`src/rtl/fsk_pkg.sv`:
```
// Shared constants, lock-state enum and period classifier for the FSK demodulator.
// No logic state; pure declarations plus one combinational helper.
package fsk_pkg;

    localparam logic [7:0] MEIO_ESCALA = 8'd128;
    localparam logic [7:0] HISTERESE   = 8'd8;

    localparam logic [6:0] PER0_MIN = 7'd24;
    localparam logic [6:0] PER0_MAX = 7'd40;
    localparam logic [6:0] PER1_MIN = 7'd48;
    localparam logic [6:0] PER1_MAX = 7'd80;
    localparam logic [6:0] CONT_MAX = 7'd127;

    typedef enum logic [1:0] {
        BUSCA     = 2'd0,
        SINCRONIA = 2'd1,
        TRAVADO   = 2'd2
    } estado_t;

    typedef enum logic [1:0] {
        PER_INVALIDO = 2'd0,
        PER_BIT0     = 2'd1,
        PER_BIT1     = 2'd2
    } classe_t;

    function automatic classe_t classifica(input logic [6:0] periodo);
        classe_t c;
        c = PER_INVALIDO;
        if (periodo >= PER0_MIN && periodo <= PER0_MAX) begin
            c = PER_BIT0;
        end else if (periodo >= PER1_MIN && periodo <= PER1_MAX) begin
            c = PER_BIT1;
        end
        return c;
    endfunction

endpackage

```
`src/rtl/detector_cruzamento.sv`:
```
// Rising midscale-crossing detector; combinational strobe in the cycle of the accepted sample.
// No backpressure; optional hysteresis arm flag under FSK_DEMOD_HISTERESE_EN.
module detector_cruzamento
    import fsk_pkg::*;
(
    input  logic       i_clk,
    input  logic       i_rst_n,
    input  logic [7:0] i_amostra,
    input  logic       i_amostra_valida,
    output logic       o_cruzamento
);

`ifdef FSK_DEMOD_HISTERESE_EN
    logic r_armado;

    // Arms only once the signal dips clearly below midscale, so noise around 128 cannot re-fire.
    always_ff @(posedge i_clk or negedge i_rst_n) begin
        if (!i_rst_n) begin
            r_armado <= 1'b0;
        end else if (i_amostra_valida) begin
            if (i_amostra < (MEIO_ESCALA - HISTERESE)) begin
                r_armado <= 1'b1;
            end else if (i_amostra >= MEIO_ESCALA) begin
                r_armado <= 1'b0;
            end
        end
    end

    assign o_cruzamento = i_amostra_valida && r_armado && (i_amostra >= MEIO_ESCALA);
`else
    logic [7:0] r_amostra_ant;

    always_ff @(posedge i_clk or negedge i_rst_n) begin
        if (!i_rst_n) begin
            r_amostra_ant <= MEIO_ESCALA;
        end else if (i_amostra_valida) begin
            r_amostra_ant <= i_amostra;
        end
    end

    assign o_cruzamento = i_amostra_valida && (r_amostra_ant < MEIO_ESCALA)
                          && (i_amostra >= MEIO_ESCALA);
`endif

endmodule

```
`src/rtl/fsk_demodulador.sv`:
```
// FSK demodulator: period measurement between rising crossings, bit decision and carrier lock FSM.
// Outputs appear one clock after the edge accepting a crossing sample; no backpressure, gaps just hold state.
module fsk_demodulador
    import fsk_pkg::*;
(
    input  logic       clk,
    input  logic       reset,
    input  logic [7:0] amostra,
    input  logic       amostra_valida,
    output logic       dado,
    output logic       dado_valido,
    output logic       portadora,
    output logic       erro
);

    logic       w_cruzamento;
    classe_t    w_classe;

    logic [6:0] r_contador;
    estado_t    r_estado;
    logic       r_validos;
    logic       r_dec_vld;
    logic       r_dec_bit;
    logic       r_dec_err;

    detector_cruzamento u_detector (
        .i_clk            (clk),
        .i_rst_n          (reset),
        .i_amostra        (amostra),
        .i_amostra_valida (amostra_valida),
        .o_cruzamento     (w_cruzamento)
    );

    assign w_classe = classifica(r_contador);

    // Lock FSM and period counter; only valid samples advance anything here.
    always_ff @(posedge clk or negedge reset) begin
        if (!reset) begin
            r_estado   <= BUSCA;
            r_contador <= 7'd0;
            r_validos  <= 1'b0;
            r_dec_vld  <= 1'b0;
            r_dec_bit  <= 1'b0;
            r_dec_err  <= 1'b0;
        end else begin
            r_dec_vld <= 1'b0;
            r_dec_err <= 1'b0;
            if (amostra_valida) begin
                if (w_cruzamento) begin
                    r_contador <= 7'd1;
                    case (r_estado)
                        BUSCA: begin
                            r_estado  <= SINCRONIA;
                            r_validos <= 1'b0;
                        end
                        SINCRONIA, TRAVADO: begin
                            if (w_classe == PER_INVALIDO) begin
                                r_estado  <= BUSCA;
                                r_validos <= 1'b0;
                                r_dec_err <= 1'b1;
                            end else begin
                                r_dec_vld <= 1'b1;
                                r_dec_bit <= (w_classe == PER_BIT1);
                                if (r_estado == SINCRONIA) begin
                                    if (r_validos) begin
                                        r_estado <= TRAVADO;
                                    end
                                    r_validos <= 1'b1;
                                end
                            end
                        end
                        default: begin
                            r_estado  <= BUSCA;
                            r_validos <= 1'b0;
                        end
                    endcase
                end else if (r_contador != CONT_MAX) begin
                    r_contador <= r_contador + 7'd1;
                    // Reaching saturation means the carrier vanished: drop lock without flagging erro.
                    if (r_contador == (CONT_MAX - 7'd1)) begin
                        r_estado  <= BUSCA;
                        r_validos <= 1'b0;
                    end
                end
            end
        end
    end

    always_ff @(posedge clk or negedge reset) begin
        if (!reset) begin
            dado        <= 1'b0;
            dado_valido <= 1'b0;
            erro        <= 1'b0;
            portadora   <= 1'b0;
        end else begin
            dado_valido <= r_dec_vld;
            erro        <= r_dec_err;
            portadora   <= (r_estado == TRAVADO);
            if (r_dec_vld) begin
                dado <= r_dec_bit;
            end
        end
    end

endmodule

```
`config.mk`:
```
export PLATFORM = asap7
export DESIGN_NAME = fsk_demodulador
export DESIGN_NICKNAME = d
export VERILOG_FILES = /design/src/rtl/fsk_pkg.sv /design/src/rtl/detector_cruzamento.sv /design/src/rtl/fsk_demodulador.sv
export SDC_FILE = /design/constraint.sdc
export NUM_CORES = 1
export LEC_CHECK = 0
export ABC_AREA = 0
export BUFFER_PORTS_ARGS = -buffer_cell BUFx2_ASAP7_75t_R
export CORE_MARGIN = 1
export CORE_UTILIZATION = 55
export CORNER = BC
export CTS_BUF_LIST = BUFx2_ASAP7_75t_R
export DETAILED_ROUTE_END_ITERATION = 10
export PLACE_DENSITY = 0.87
export RECOVER_POWER = 100
export SLEW_MARGIN = 20
export SYNTH_ARGS = -nofsm -noshare
export SYNTH_HDL_FRONTEND = slang
export SYNTH_HIERARCHICAL = 1
export SYNTH_MINIMUM_KEEP_SIZE = 0
export SYNTH_SLANG_ARGS = --single-unit
```
`constraint.sdc`:
```
# times in ps, capacitances in fF
create_clock -name clk -period 240 [get_ports clk]
set_input_delay 0 -clock clk [delete_from_list [all_inputs] [get_ports clk]]
set_output_delay 0 -clock clk [all_outputs]
set_load 0.5 [all_outputs]
```
======== Yosys cells after proc, flatten, opt, wreduce, memory -nomap -nowiden ========
Index checks and enable logic that the tools add are counted.
word-level totals
  output and inout port bits .............. 4
  word-level logic and storage cells ...... 64
  register bits ........................... 25
  bits of input ports ..................... 11
cells by class
  bitwise operators ....................... 1
  multiplexer cells ....................... 25
  reductions and logical operators ........ 13
  equal/unequal tests ..................... 7
  order comparisons ....................... 6
  add/sub/neg operators ................... 1
operator list
  operator             count
  $mux 2               8
  $mux 1               14
  $mux 7               2
  $ge 8x8->1 const B   1
  $lt 8x8->1 const B   1
  $ne 4x4->1 const B   2
  $reduce_and 4->1     2
  $add 7x1->7 const B  1
  $eq 7x7->1 const B   1
  $ge 7x5->1 const B   1
  $ge 7x6->1 const B   1
  $le 7x6->1 const B   1
  $le 7x7->1 const B   1
  $ne 7x7->1 const B   1
  $reduce_and 5->1     1
  $eq 2x2->1 const B   2
  $logic_and 1x1->1    4
  $logic_not 2->1      2
  $pmux 2 s2           1
  $reduce_bool 2->1    2
  $eq 2x1->1 const B   1
  $reduce_and 2->1     1
  $reduce_or 2->1      1
  $not 1->1            1

======== Logic depth before layout (Yosys ltp) ========
Gate-level depths: netlist (run 1).
  depth in word-level cells ............... 9
  mapped depth ............................ 7
  depth with buffers taken out ............ 6

======== Cells and area by module ========
Netlist (run 1), hierarchy kept.
by module, submodules not included
  module               instances  cells an instance  sequential area each (um^2)  area an instance (um^2)
  fsk_demodulador      1          94                 6.444                        13.486
  detector_cruzamento  1          5                  0.379                        0.700

======== Worst setup path after synthesis (run 1) ========
OpenSTA, ideal clock, no wires.
  kind .................................... flip-flop to flip-flop
  from .................................... register u_detector.r_amostra_ant[7]
  to ...................................... register r_contador[5]
  library setup time ...................... 14.6 ps
  cell stages (with the launch flop) ...... 8
  setup slack ............................. 55.5 ps
  buffers on the path ..................... 1
  arrival ................................. 169.9 ps
  data required time ...................... 225.4 ps
  period minus slack after synthesis ...... 184.5 ps
  cell sequence ........................... DFFASRHQNx1 AND3x1 BUFx6f OR4x1 OAI21x1 OR4x1 XNOR2x2 AND2x2
between the ends
  longest elaborated chain between the ends .. 5
  elaborated cells on any way between the ends .. 6
  classes of those cells .................. 1 x order compare; 1 x mux; 4 x reduce/logical
RTL lines
  element                      RTL line                   RTL
  start, declared              detector_cruzamento.sv:31  logic [7:0] r_amostra_ant;
  start signal, assigned       detector_cruzamento.sv:37  r_amostra_ant <= i_amostra;
  $lt 8x8->1 (*)               detector_cruzamento.sv:41  assign o_cruzamento = i_amostra_valida && (r_amostra_ant < MEIO_ESCALA)
  $logic_and 1x1->1 (*)        detector_cruzamento.sv:41
  $logic_and 1x1->1 (*)        detector_cruzamento.sv:42  && (i_amostra >= MEIO_ESCALA);
  via w_cruzamento             fsk_demodulador.sv:16      logic w_cruzamento;
  $reduce_bool 2->1 (no line)  n/a
  $reduce_and 2->1 (no line)   n/a
  end signal, assigned         fsk_demodulador.sv:78      r_contador <= r_contador + 7'd1;
  end, declared                fsk_demodulador.sv:19      logic [6:0] r_contador;
Mark *: on every way through the listed nets, which the timed path passes. The rest lies on a longest branch.
A chain may end at the register's enable or synchronous reset.

======== Final worst setup path (run 1) ========
  from .................................... register r_contador[3]
  to ...................................... register r_estado[1]
between the ends
  longest elaborated chain between the ends .. 8
  elaborated cells on any way between the ends .. 19
  classes of those cells .................. 4 x order compare; 4 x eq/ne; 5 x mux; 6 x reduce/logical
RTL lines
  element                                          RTL line               RTL
  $ge 7x6->1 / $le 7x7->1 (equally long branches)  fsk_pkg.sv:31          end else if (periodo >= PER1_MIN && periodo <= PER1_MAX) begin
  $logic_and 1x1->1                                fsk_pkg.sv:31
  $mux 2                                           fsk_pkg.sv:31
  $mux 2                                           fsk_pkg.sv:29          if (periodo >= PER0_MIN && periodo <= PER0_MAX) begin
  $logic_not 2->1                                  fsk_demodulador.sv:57  if (w_classe == PER_INVALIDO) begin
  $mux 2                                           fsk_demodulador.sv:57
  $pmux 2 s2                                       fsk_demodulador.sv:51  case (r_estado)
  $mux 2                                           fsk_demodulador.sv:49  if (w_cruzamento) begin
  end signal, assigned                             fsk_demodulador.sv:53  r_estado <= SINCRONIA;
  end signal, assigned                             fsk_demodulador.sv:58  r_estado <= BUSCA;
  end signal, assigned                             fsk_demodulador.sv:66  r_estado <= TRAVADO;
  end, declared                                    fsk_demodulador.sv:20  estado_t r_estado;
Parallel ways exist; a longest one is shown, timed or not.

==> results of run 1 <==
[report_power, final]
group	total (mW)	internal [mW]	switching [mW]
logic	0.119	0.0658	0.0536
registers	0.169	0.128	0.0410
clock network	0.0541	0.0184	0.0357
total	0.342	0.212	0.130
[sequential cells by signal, summed over array words and instances (netlist names)]
| name | count |
|---|---|
| dado | 1 |
| dado_valido | 1 |
| erro | 1 |
| portadora | 1 |
| r_contador | 7 |
| r_dec_bit | 1 |
| r_dec_err | 1 |
| r_dec_vld | 1 |
| r_estado | 2 |
| r_validos | 1 |
| u_detector/r_amostra_ant | 1 |
[cells by family after synthesis]
| group | count (synthesis) |
|---|---|
| other | 2 |
| XOR/XNOR | 2 |
| AND/OR/NAND/NOR | 35 |
| AO/OA/AOI/OAI | 20 |
| buffers and inverters | 22 |
| flip-flops | 18 |
[layout by cell type, fill, tap and decap left out, drive strengths merged]
cell type  Yosys  final
BUF            4     20
INV           18     19
DFFASRHQN     18     18
TIEHI          2     18
AO21          10     10
AND3           8      8
NAND2          5      5
OR3            5      5
OR4            5      5
NOR2           3      3
AND2           2      2
OR2            2      2
AND5           2      2
AOI21          2      2
AND4           2      2
AO22           2      2
AO31           1      1
AO32           1      1
XOR2           1      1
NAND3          1      1
OA211          1      1
OA21           1      1
OAI21          1      1
XNOR2          1      1
AOI22          1      1
[per-layer routing]
layer / vias up / wire length (um)
M3: 69 / 112
M7: - / 0
M4: 12 / 19
M2: 517 / 67
M6: 0 / 0
M1: 381 / -
M5: 0 / 6
[worst max-delay path: cells and delay by family (launching register included)]
| kind | cells | cell delay (ps) |
|---|---|---|
| AO/OA/AOI/OAI | 3 | 58 |
| AND/OR/NAND/NOR | 2 | 64 |
| flip-flops | 1 | 63 |
[path summary, 6_finish.rpt]
check / from / end / slack (ps) / depth (start not counted)
min in group clk: amostra_valida / r_dec_err / 4 / 3
worst min register to register: r_dec_err / erro / 33 / 1
max in group asynchronous: reset / u_detector/r_amostra_ant[7] / 208 / 4
worst min-delay path: reset / r_contador[4] / 2 / 4
worst max-delay path: r_contador[3] / r_estado[1] / 41 / 5
worst max register to register: r_contador[3] / r_estado[1] / 41 / 5
[through the flow]
step                hold slack [ps]  setup slack, ps
finish                         1.60             40.9
floorplan                     -25.8             55.5
detailed placement             7.83             47.3
global placement               7.63             50.1
global route                   2.72             36.7
CTS                            2.00             42.2
[final cells by class]
cell class                      instances  area, sq um  share of cell area [%]
Clock buffer                            3        0.219                    1.29
Clock inverter                          1       0.0583                   0.345
Inverter                               18        0.787                    4.66
Multi-Input combinational cell         57         5.93                    35.1
Sequential cell                        18         6.82                    40.3
Tap cell                               36         1.05                    6.21
Tie cell                               18        0.787                    4.66
Timing Repair Buffer                   17         1.25                    7.41
==> flow_metrics.tcl, run 1 <==
set metrics [dict create \
    fillCellCount 125 \
    die_area_sq_um 50.1 \
    place_area_sq_um 16.1 \
    postCtsSetupRepairBufs 0 \
    synth_seq_cells 18 \
    relSlewSlack_pct 81.2 \
    die_w_um 7.08 \
    p_leak_nw 7.63 \
    cts_hold_buf 8 \
    rows 18 \
    nets 144 \
    startpoint_type "register" \
    synth_adder_area_share_pct 0 \
    slew_viol_final 0 \
    ys_types 31 \
    numCtsBuffers 3 \
    irDropWorstVdd_mv 7.24 \
    placed_cells 156 \
    clockBufferDepth 2 \
    grt_util_m3_pct 11.8 \
    cp.required_ps 260 \
    setup_tns_ps 0 \
    first_global_vias 895 \
    clock-sinks 18 \
    io_pins 15 \
    yosys.area.top_type_share_pct 48.1 \
    drc 0 \
    synthToLayoutAreaGrowth_pct 19.2 \
    slowest_stage "DFFASRHQNx1" \
    grt_busiest_layer "M3" \
    final_util_pct 69.3 \
    ys_seq_area_share_pct 48.1 \
    dpl.hpwl_um 155 \
    synth_comb_area_leader "simple AND/OR/NAND/NOR gates" \
    cp.arrival_ps 220 \
    path_clk_slew_ps 24 \
    grt_util_m2_pct 11.7 \
    wirelength_um 205 \
    first_iter_violations 49 \
    fin_crit_sh_pct 82.9 \
    path_max_fanout 7 \
    yosys.area_share.xor_xnor_pct 2.26 \
    clock_skew_ps 3.37 \
    drtPass1Iterations 2 \
    grt.total_usage_pct 5.57 \
    worstSetupEndpointType "register" \
    ys_top_cells_by_count "DFFASRHQNx1 (18), INVx1 (18), AO21x1 (9), AND3x1 (8), NAND2x1 (5)" \
    cpPeakStageDelay_ps 63 \
    grt_setup_unrepaired "no" \
    synth_ff_type "DFFASRHQNx1" \
    grt_max_degree 19 \
    gp_congestion 0.481 \
    drive_above_1_share_pct 27.3 \
    p_total_uw 342 \
    viasPerCell 5.83 \
    synth_compound_area_share_pct 15.7 \
    initial_core_util_pct 58.1 \
    synthCells 99 \
    finalNonFillerCells 168 \
    clockRootBuffer "BUFx2" \
    crit_chain "AND4x2, OA211x2, AO21x1, AND5x1, AO22x2" \
    synth_warnings 33 \
    min_path_type "primary input to asynchronous set/reset pin" \
    diodes 0 \
    final-hold-violation-count 0 \
    finalCriticalPeriod_ps 199 \
    yosys.area_share.simple_pct 23.8 \
    synthTopCellsByArea "DFFASRHQNx1 (48%), AO21x1 (5.5%), INVx1 (5.5%), AND3x1 (4.9%), BUFx6f (3.1%)" \
    worst_pin_slew_ps 60.2 \
    coreArea_sq_um 24.4 \
    setup_viol 0 \
    path_class "register to register" \
    async_reset_ff_share_pct 100 \
    power_density_mw_per_mm2 20200 \
    status "complete, no violations" \
    syn_area_per_cell_sq_um 0.143 \
    routedWlPerCell_um 1.22 \
    m4_usage_pct 1.50 \
    die_h_um 7.08 \
    fin_area_sq_um 16.9 \
    cts_tree "built" \
    yosys.area.top_type "DFFASRHQNx1" \
    fmax_mhz 5020 \
    vias 979 \
    grt_pass1_wl_um 364 \
    cts_resized 0 \
    clock_latency_ps 34 \
    ant_nets 0 \
    drv_cap 0 \
    synthesis.area_sq_um 14.2 \
    portBuffers 7 \
    htreeDepth 1 \
    grt_overflow_total 0 \
]
No activity file was read; power rests on OpenSTA's default activity.
==> run 2: changes to the inputs <==
CORE_UTILIZATION = 53   (was 55)
PLACE_DENSITY = 0.88   (was 0.87)
clock period = 175 ps   (was 240 ps; I/O delays follow)
==> run 2 against run 1 <==
Against the previous run:
- the run now ends with setup timing unresolved
- critical path type unchanged
- worst setup slack lost 45 ps
- clock power grew 27%
- sequential power grew 27%
- first-iteration DRC count grew 24%
- non-clock buffer count grew 19
- cell area grew 10%
- count of clock-buffer cells in the layout is the same
- worst hold slack gained 3.3 ps
- flip-flop and latch count is the same
- global-route usage grew 1.1 points
- largest power group is now combinational cells
- wire length grew 22%
- total power grew 58%
==> flow_metrics.tcl, run 2 (same netlist as run 1, synthesis figures left out) <==
set metrics [dict create \
    status "complete, but fails checks" \
    violations "setup timing" \
    die_area_sq_um 51.5 \
    irDropWorstVdd_mv 10.2 \
    mostFrequentLayoutCells "BUFx3 (22), INVx1 (18), DFFASRHQNx1 (18), TIEHIx1 (18), BUFx2 (16)" \
    final_util_pct 74.7 \
    multiInputGateArea_sq_um 5.93 \
    p_leak_nw 9.38 \
    cp.required_ps 205 \
    drtPass1Iterations 4 \
    routedLengthm2_um 82 \
    clockBufferDepth 2 \
    relSlewSlack_pct 81.8 \
    r2r-start "r_contador[3]" \
    htreeDepth 1 \
    path_clk_slew_ps 21 \
    m4WireLength_um 21 \
    seqPwrFrac_pct 39.6 \
    first_global_vias 1013 \
    rr_worst_depth 5 \
    clock-sinks 18 \
    viasPerCell 5.67 \
    hold_start "amostra_valida" \
    path_max_fanout 5 \
    cts_resized 0 \
    wl_m3_um 144 \
    fillCellCount 121 \
    p_sw_share_pct 35.9 \
    startpoint_type "register" \
    die_w_um 7.17 \
    slew_viol_final 0 \
    clock_latency_ps 32 \
    diodes 0 \
    p_comb_share_pct 47.7 \
    coreArea_sq_um 24.9 \
    worstReg2RegEnd "r_estado[1]" \
    cp.arrival_ps 209 \
    worst_pin_slew_ps 58.3 \
    nets 163 \
    worstSetupEndpointType "register" \
    power_density_mw_per_mm2 29100 \
    gp_congestion 0.489 \
    setup_tns_ps -13.5 \
    first_iter_violations 61 \
    io_pins 15 \
    slowest_stage "DFFASRHQNx1" \
    place_ws_ps -4.60 \
    path_class "register to register" \
    rows 18 \
    layout_setup_ws_ps -3.74 \
    largestRegisters "r_contador x7, r_estado x2" \
    synthToLayoutAreaGrowth_pct 31.2 \
    numCtsBuffers 3 \
    r2r_slack_ps -4 \
    largest_reg_flops 7 \
    drv_cap 0 \
    finalNonFillerCells 186 \
    switchingPower_uw 194 \
    top_register "r_contador" \
    finalCriticalPeriod_ps 179 \
    dpl.hpwl_um 180 \
    p_total_uw 541 \
    fmax_mhz 5590 \
    routedWlPerCell_um 1.35 \
    drive_above_1_share_pct 36.0 \
    grt_overflow_total 0 \
    vias 1055 \
    final-hold-violation-count 0 \
    wirelength_um 251 \
    grt_setup_unrepaired "yes" \
    initial_core_util_pct 56.9 \
    grt_max_degree 19 \
    min_path_type "primary input to register" \
    clockRootBuffer "BUFx2" \
    final_common_cell "BUFx3" \
    portBuffers 7 \
    regArea_sq_um 6.82 \
    cpPeakStageDelay_ps 56 \
    grt.total_usage_pct 6.66 \
    p_int_uw 347 \
    ant_nets 0 \
    place_area_sq_um 17.2 \
    setup_viol 6 \
    die_h_um 7.17 \
    cts_tree "built" \
    placed_cells 168 \
    clkPwrFrac_pct 12.7 \
    crit_path_frequent_cell "AO21x1" \
    hold_end "r_contador[6]" \
    holdWs_ps 4.92 \
    drc 0 \
    fin_crit_sh_pct 102 \
    whs_path_depth 4 \
    grt_pass1_wl_um 441 \
    crit_chain "OR4x2, OR4x1, AO21x1, AO21x1, AO22x2" \
    clock_skew_ps 2.25 \
    fin_area_sq_um 18.6 \
]
run 2: cell count changes in the layout (fill, tap and decap cells not counted), sizes merged:
cell  delta
BUF     +19
INV      -1
run 2: worst max-delay path by stage:
stage,startpoint,end,cells past startpoint
global route,u_detector/r_amostra_ant[7],r_dec_bit,6
finish,r_contador[3],r_estado[1],5
global placement,r_contador[3],r_estado[1],5
floorplan,u_detector/r_amostra_ant[7],r_contador[5],7
CTS,r_contador[3],r_estado[1],5
detailed placement,r_contador[0],r_contador[5],6
run 2: what timing repair did:
item,4_1_cts,5_1_grt
endpoints found under the setup margin,4,7
hold endpoints to repair,21,0
pin swaps,4,7
hold buffers,6,0
setup buffers,7,2
run 2: layer usage:
layer | share of wire, % | up-vias | global-route usage (%)
M5 | 0.80 | 0 | 1.78
M1 | - | 418 | -
M4 | 8.4 | 4 | 1.74
M3 | 57 | 53 | 15.0
M7 | 0 | - | 0
M6 | 0 | 0 | 0
M2 | 33 | 580 | 13.7
run 2: worst max-delay path, delay by kind of cell (launching register included):
kind | cells | cell delay, ps
simple gates | 2 | 65
flops | 1 | 56
compound gates | 3 | 55
run 2: power groups by stage:
stage	clock network, mW	logic [mW]	registers (mW)
final	0.0686	0.258	0.214
after global routing	0.0727	0.270	0.217
after CTS	0.0680	0.255	0.214
after detailed placement	0	0.225	0.219
after global placement	0	0.220	0.217
after floorplan	0	0.161	0.221
run 2: final cells by class:
cell class | count | share of cell area, %
tie | 18 | 4.23
timing repair buffer | 36 | 16.2
multi-input combinational | 57 | 31.9
tap | 36 | 5.64
clock buffer | 3 | 1.17
sequential | 18 | 36.6
inverter | 18 | 4.23
==> run 3: changes to the inputs <==
CORE_UTILIZATION = 51   (was 53)
CTS_BUF_LIST = unset   (was BUFx2_ASAP7_75t_R)
PLACE_DENSITY = 0.85   (was 0.88)
==> run 3 against run 2 <==
Against the previous run:
- the run still ends with setup timing unresolved
- sequential power is essentially flat
- non-clock buffer count down 2
- combinational power decreased by 2%
- cell area shrank 0.31%
- worst hold slack gained 0.46 ps
- utilization shrank 5.6 points
- via count down 2.9%
- critical path type unchanged
- critical endpoint unchanged
- largest cell class unchanged
- largest power group unchanged
- highest routed layer unchanged
==> flow_metrics.tcl, run 3 (same netlist as run 1, synthesis figures left out) <==
set metrics [dict create \
    dpl.hpwl_um 184 \
    clock_skew_ps 2.44 \
    p_total_uw 533 \
    clkPwrFrac_pct 12.7 \
    relSlewSlack_pct 81.5 \
    path_clk_slew_ps 21 \
    slowest_stage "DFFASRHQNx1" \
    crit_chain "AND4x2, OA211x2, AO21x1, AND5x1, AO22x2" \
    gp_congestion 0.474 \
    cts_tree "built" \
    whs_path_depth 4 \
    routedWlPerCell_um 1.32 \
    drive_above_1_share_pct 35.8 \
    startpoint_type "register" \
    synthToLayoutAreaGrowth_pct 30.8 \
    largestRegisters "r_contador x7, r_estado x2" \
    worst_pin_slew_ps 59.1 \
    status "complete, but fails checks" \
    first_global_vias 1021 \
    coreArea_sq_um 26.9 \
    p_comb_share_pct 47.4 \
    diodes 0 \
    grt_pass1_wl_um 432 \
    rows 19 \
    rr_worst_depth 5 \
    grt_setup_unrepaired "yes" \
    irDropWorstVdd_mv 11.1 \
    worstSetupEndpointType "register" \
    nets 161 \
    die_w_um 7.27 \
    violations "setup timing" \
    die_area_sq_um 52.9 \
    clock-sinks 18 \
    p_int_uw 342 \
    crit_family "simple AND/OR/NAND/NOR gates" \
    die_h_um 7.27 \
    top_register "r_contador" \
    viasPerCell 5.51 \
    p_leak_nw 9.32 \
    crit_buf_inv 0 \
    final-hold-violation-count 0 \
    crit_cells 5 \
    switchingPower_uw 191 \
    drc 0 \
    fmax_mhz 5590 \
    drv_cap 0 \
    grt_max_degree 19 \
    clockRootBuffer "BUFx2" \
    cp.arrival_ps 199 \
    min_path_type "primary input to register" \
    numCtsBuffers 3 \
    path_class "register to register" \
    drtPass1Iterations 2 \
    grt_overflow_total 0 \
    holdWs_ps 5.38 \
    layout_setup_ws_ps -4.02 \
    p_sw_share_pct 35.8 \
    cpPeakStageDelay_ps 55 \
    finalCriticalPeriod_ps 179 \
    setup_viol 5 \
    ant_nets 0 \
    initial_core_util_pct 52.8 \
    grt.total_usage_pct 6.49 \
    clockBufferDepth 2 \
    path_max_fanout 5 \
    io_pins 15 \
    portBuffers 7 \
    seqPwrFrac_pct 39.9 \
    cp.required_ps 195 \
    fin_crit_sh_pct 102 \
    largest_reg_flops 7 \
    power_density_mw_per_mm2 28700 \
    clock_latency_ps 32 \
    slew_viol_final 0 \
    vias 1024 \
    first_iter_violations 16 \
    wirelength_um 246 \
    htreeDepth 1 \
    mostFrequentLayoutCells "DFFASRHQNx1 (18), TIEHIx1 (18), BUFx3 (18)" \
]
## run 3: changes by cell type in the layout (fill, tap and decap cells not counted), sizes merged
cell / change
BUF: -2
## run 3: worst register-to-register path, delay by kind of cell (launching register included)
family	cells	stage delay, ps
and+or+nand+nor	2	59
DFF	1	55
AOI/OAI and AO/OA	3	52
## run 3: power by group through the flow
stage | clock network [mW] | logic [mW] | registers (mW)
global placement | 0 | 0.216 | 0.218
CTS | 0.0693 | 0.244 | 0.214
finish | 0.0677 | 0.253 | 0.213
global route | 0.0735 | 0.263 | 0.216
detailed placement | 0 | 0.221 | 0.219
floorplan | 0 | 0.161 | 0.221
## run 3: repair_timing
action,CTS,global route
cloned,0,0
setup endpoints to repair,7,9
hold buffers,6,0
pin swaps,10,8
endpoints found under the hold margin,21,0
setup buffers,6,3
gates resized for setup,1,1
## run 3: layout make-up
cell class | count | area [sq um]
fill | 141 | 8.31
sequential | 18 | 6.82
multi-input combinational | 57 | 5.93
timing repair buffer | 34 | 2.89
tap | 38 | 1.11
inverter | 18 | 0.802
tie | 18 | 0.787
clock buffer | 3 | 0.219
## run 3: per-stage QoR
stage	setup TNS [ps]	util, %	cell area, sq um	std cells	setup slack [ps]
after floorplan	-13.7	-	14.9	115	-6.78
after global placement	-3.63	63.3	17.0	168	-1.99
after detailed placement	-15.1	63.3	17.0	168	-4.77
after CTS	-15.3	68.1	18.3	183	-6.34
after global routing	-43.6	69.1	18.6	186	-9.43
final	-10.9	69.1	18.6	186	-4.02
## run 3: final timing paths
check | startpoint | end | slack (ps)
max | r_contador[3] | r_estado[1] | -4
min | amostra_valida | r_contador[6] | 5
max reg2reg | r_contador[3] | r_estado[1] | -4
min reg2reg | r_dec_err | erro | 32
max in group asynchronous | reset | u_detector/r_amostra_ant[7] | 136
min in group asynchronous | reset | dado_valido | 7
## run 3: per-layer routing
metal | routed length [um] | vias to the layer above | share of wire, % | global-route usage [%]
M5 | 3 | 0 | 1.2 | 1.74
M2 | 76 | 561 | 31 | 11.7
M7 | 0 | - | 0 | 0
M1 | - | 414 | - | -
M3 | 147 | 44 | 60 | 15.8
M4 | 19 | 5 | 7.7 | 1.95
M6 | 0 | 0 | 0 | 0
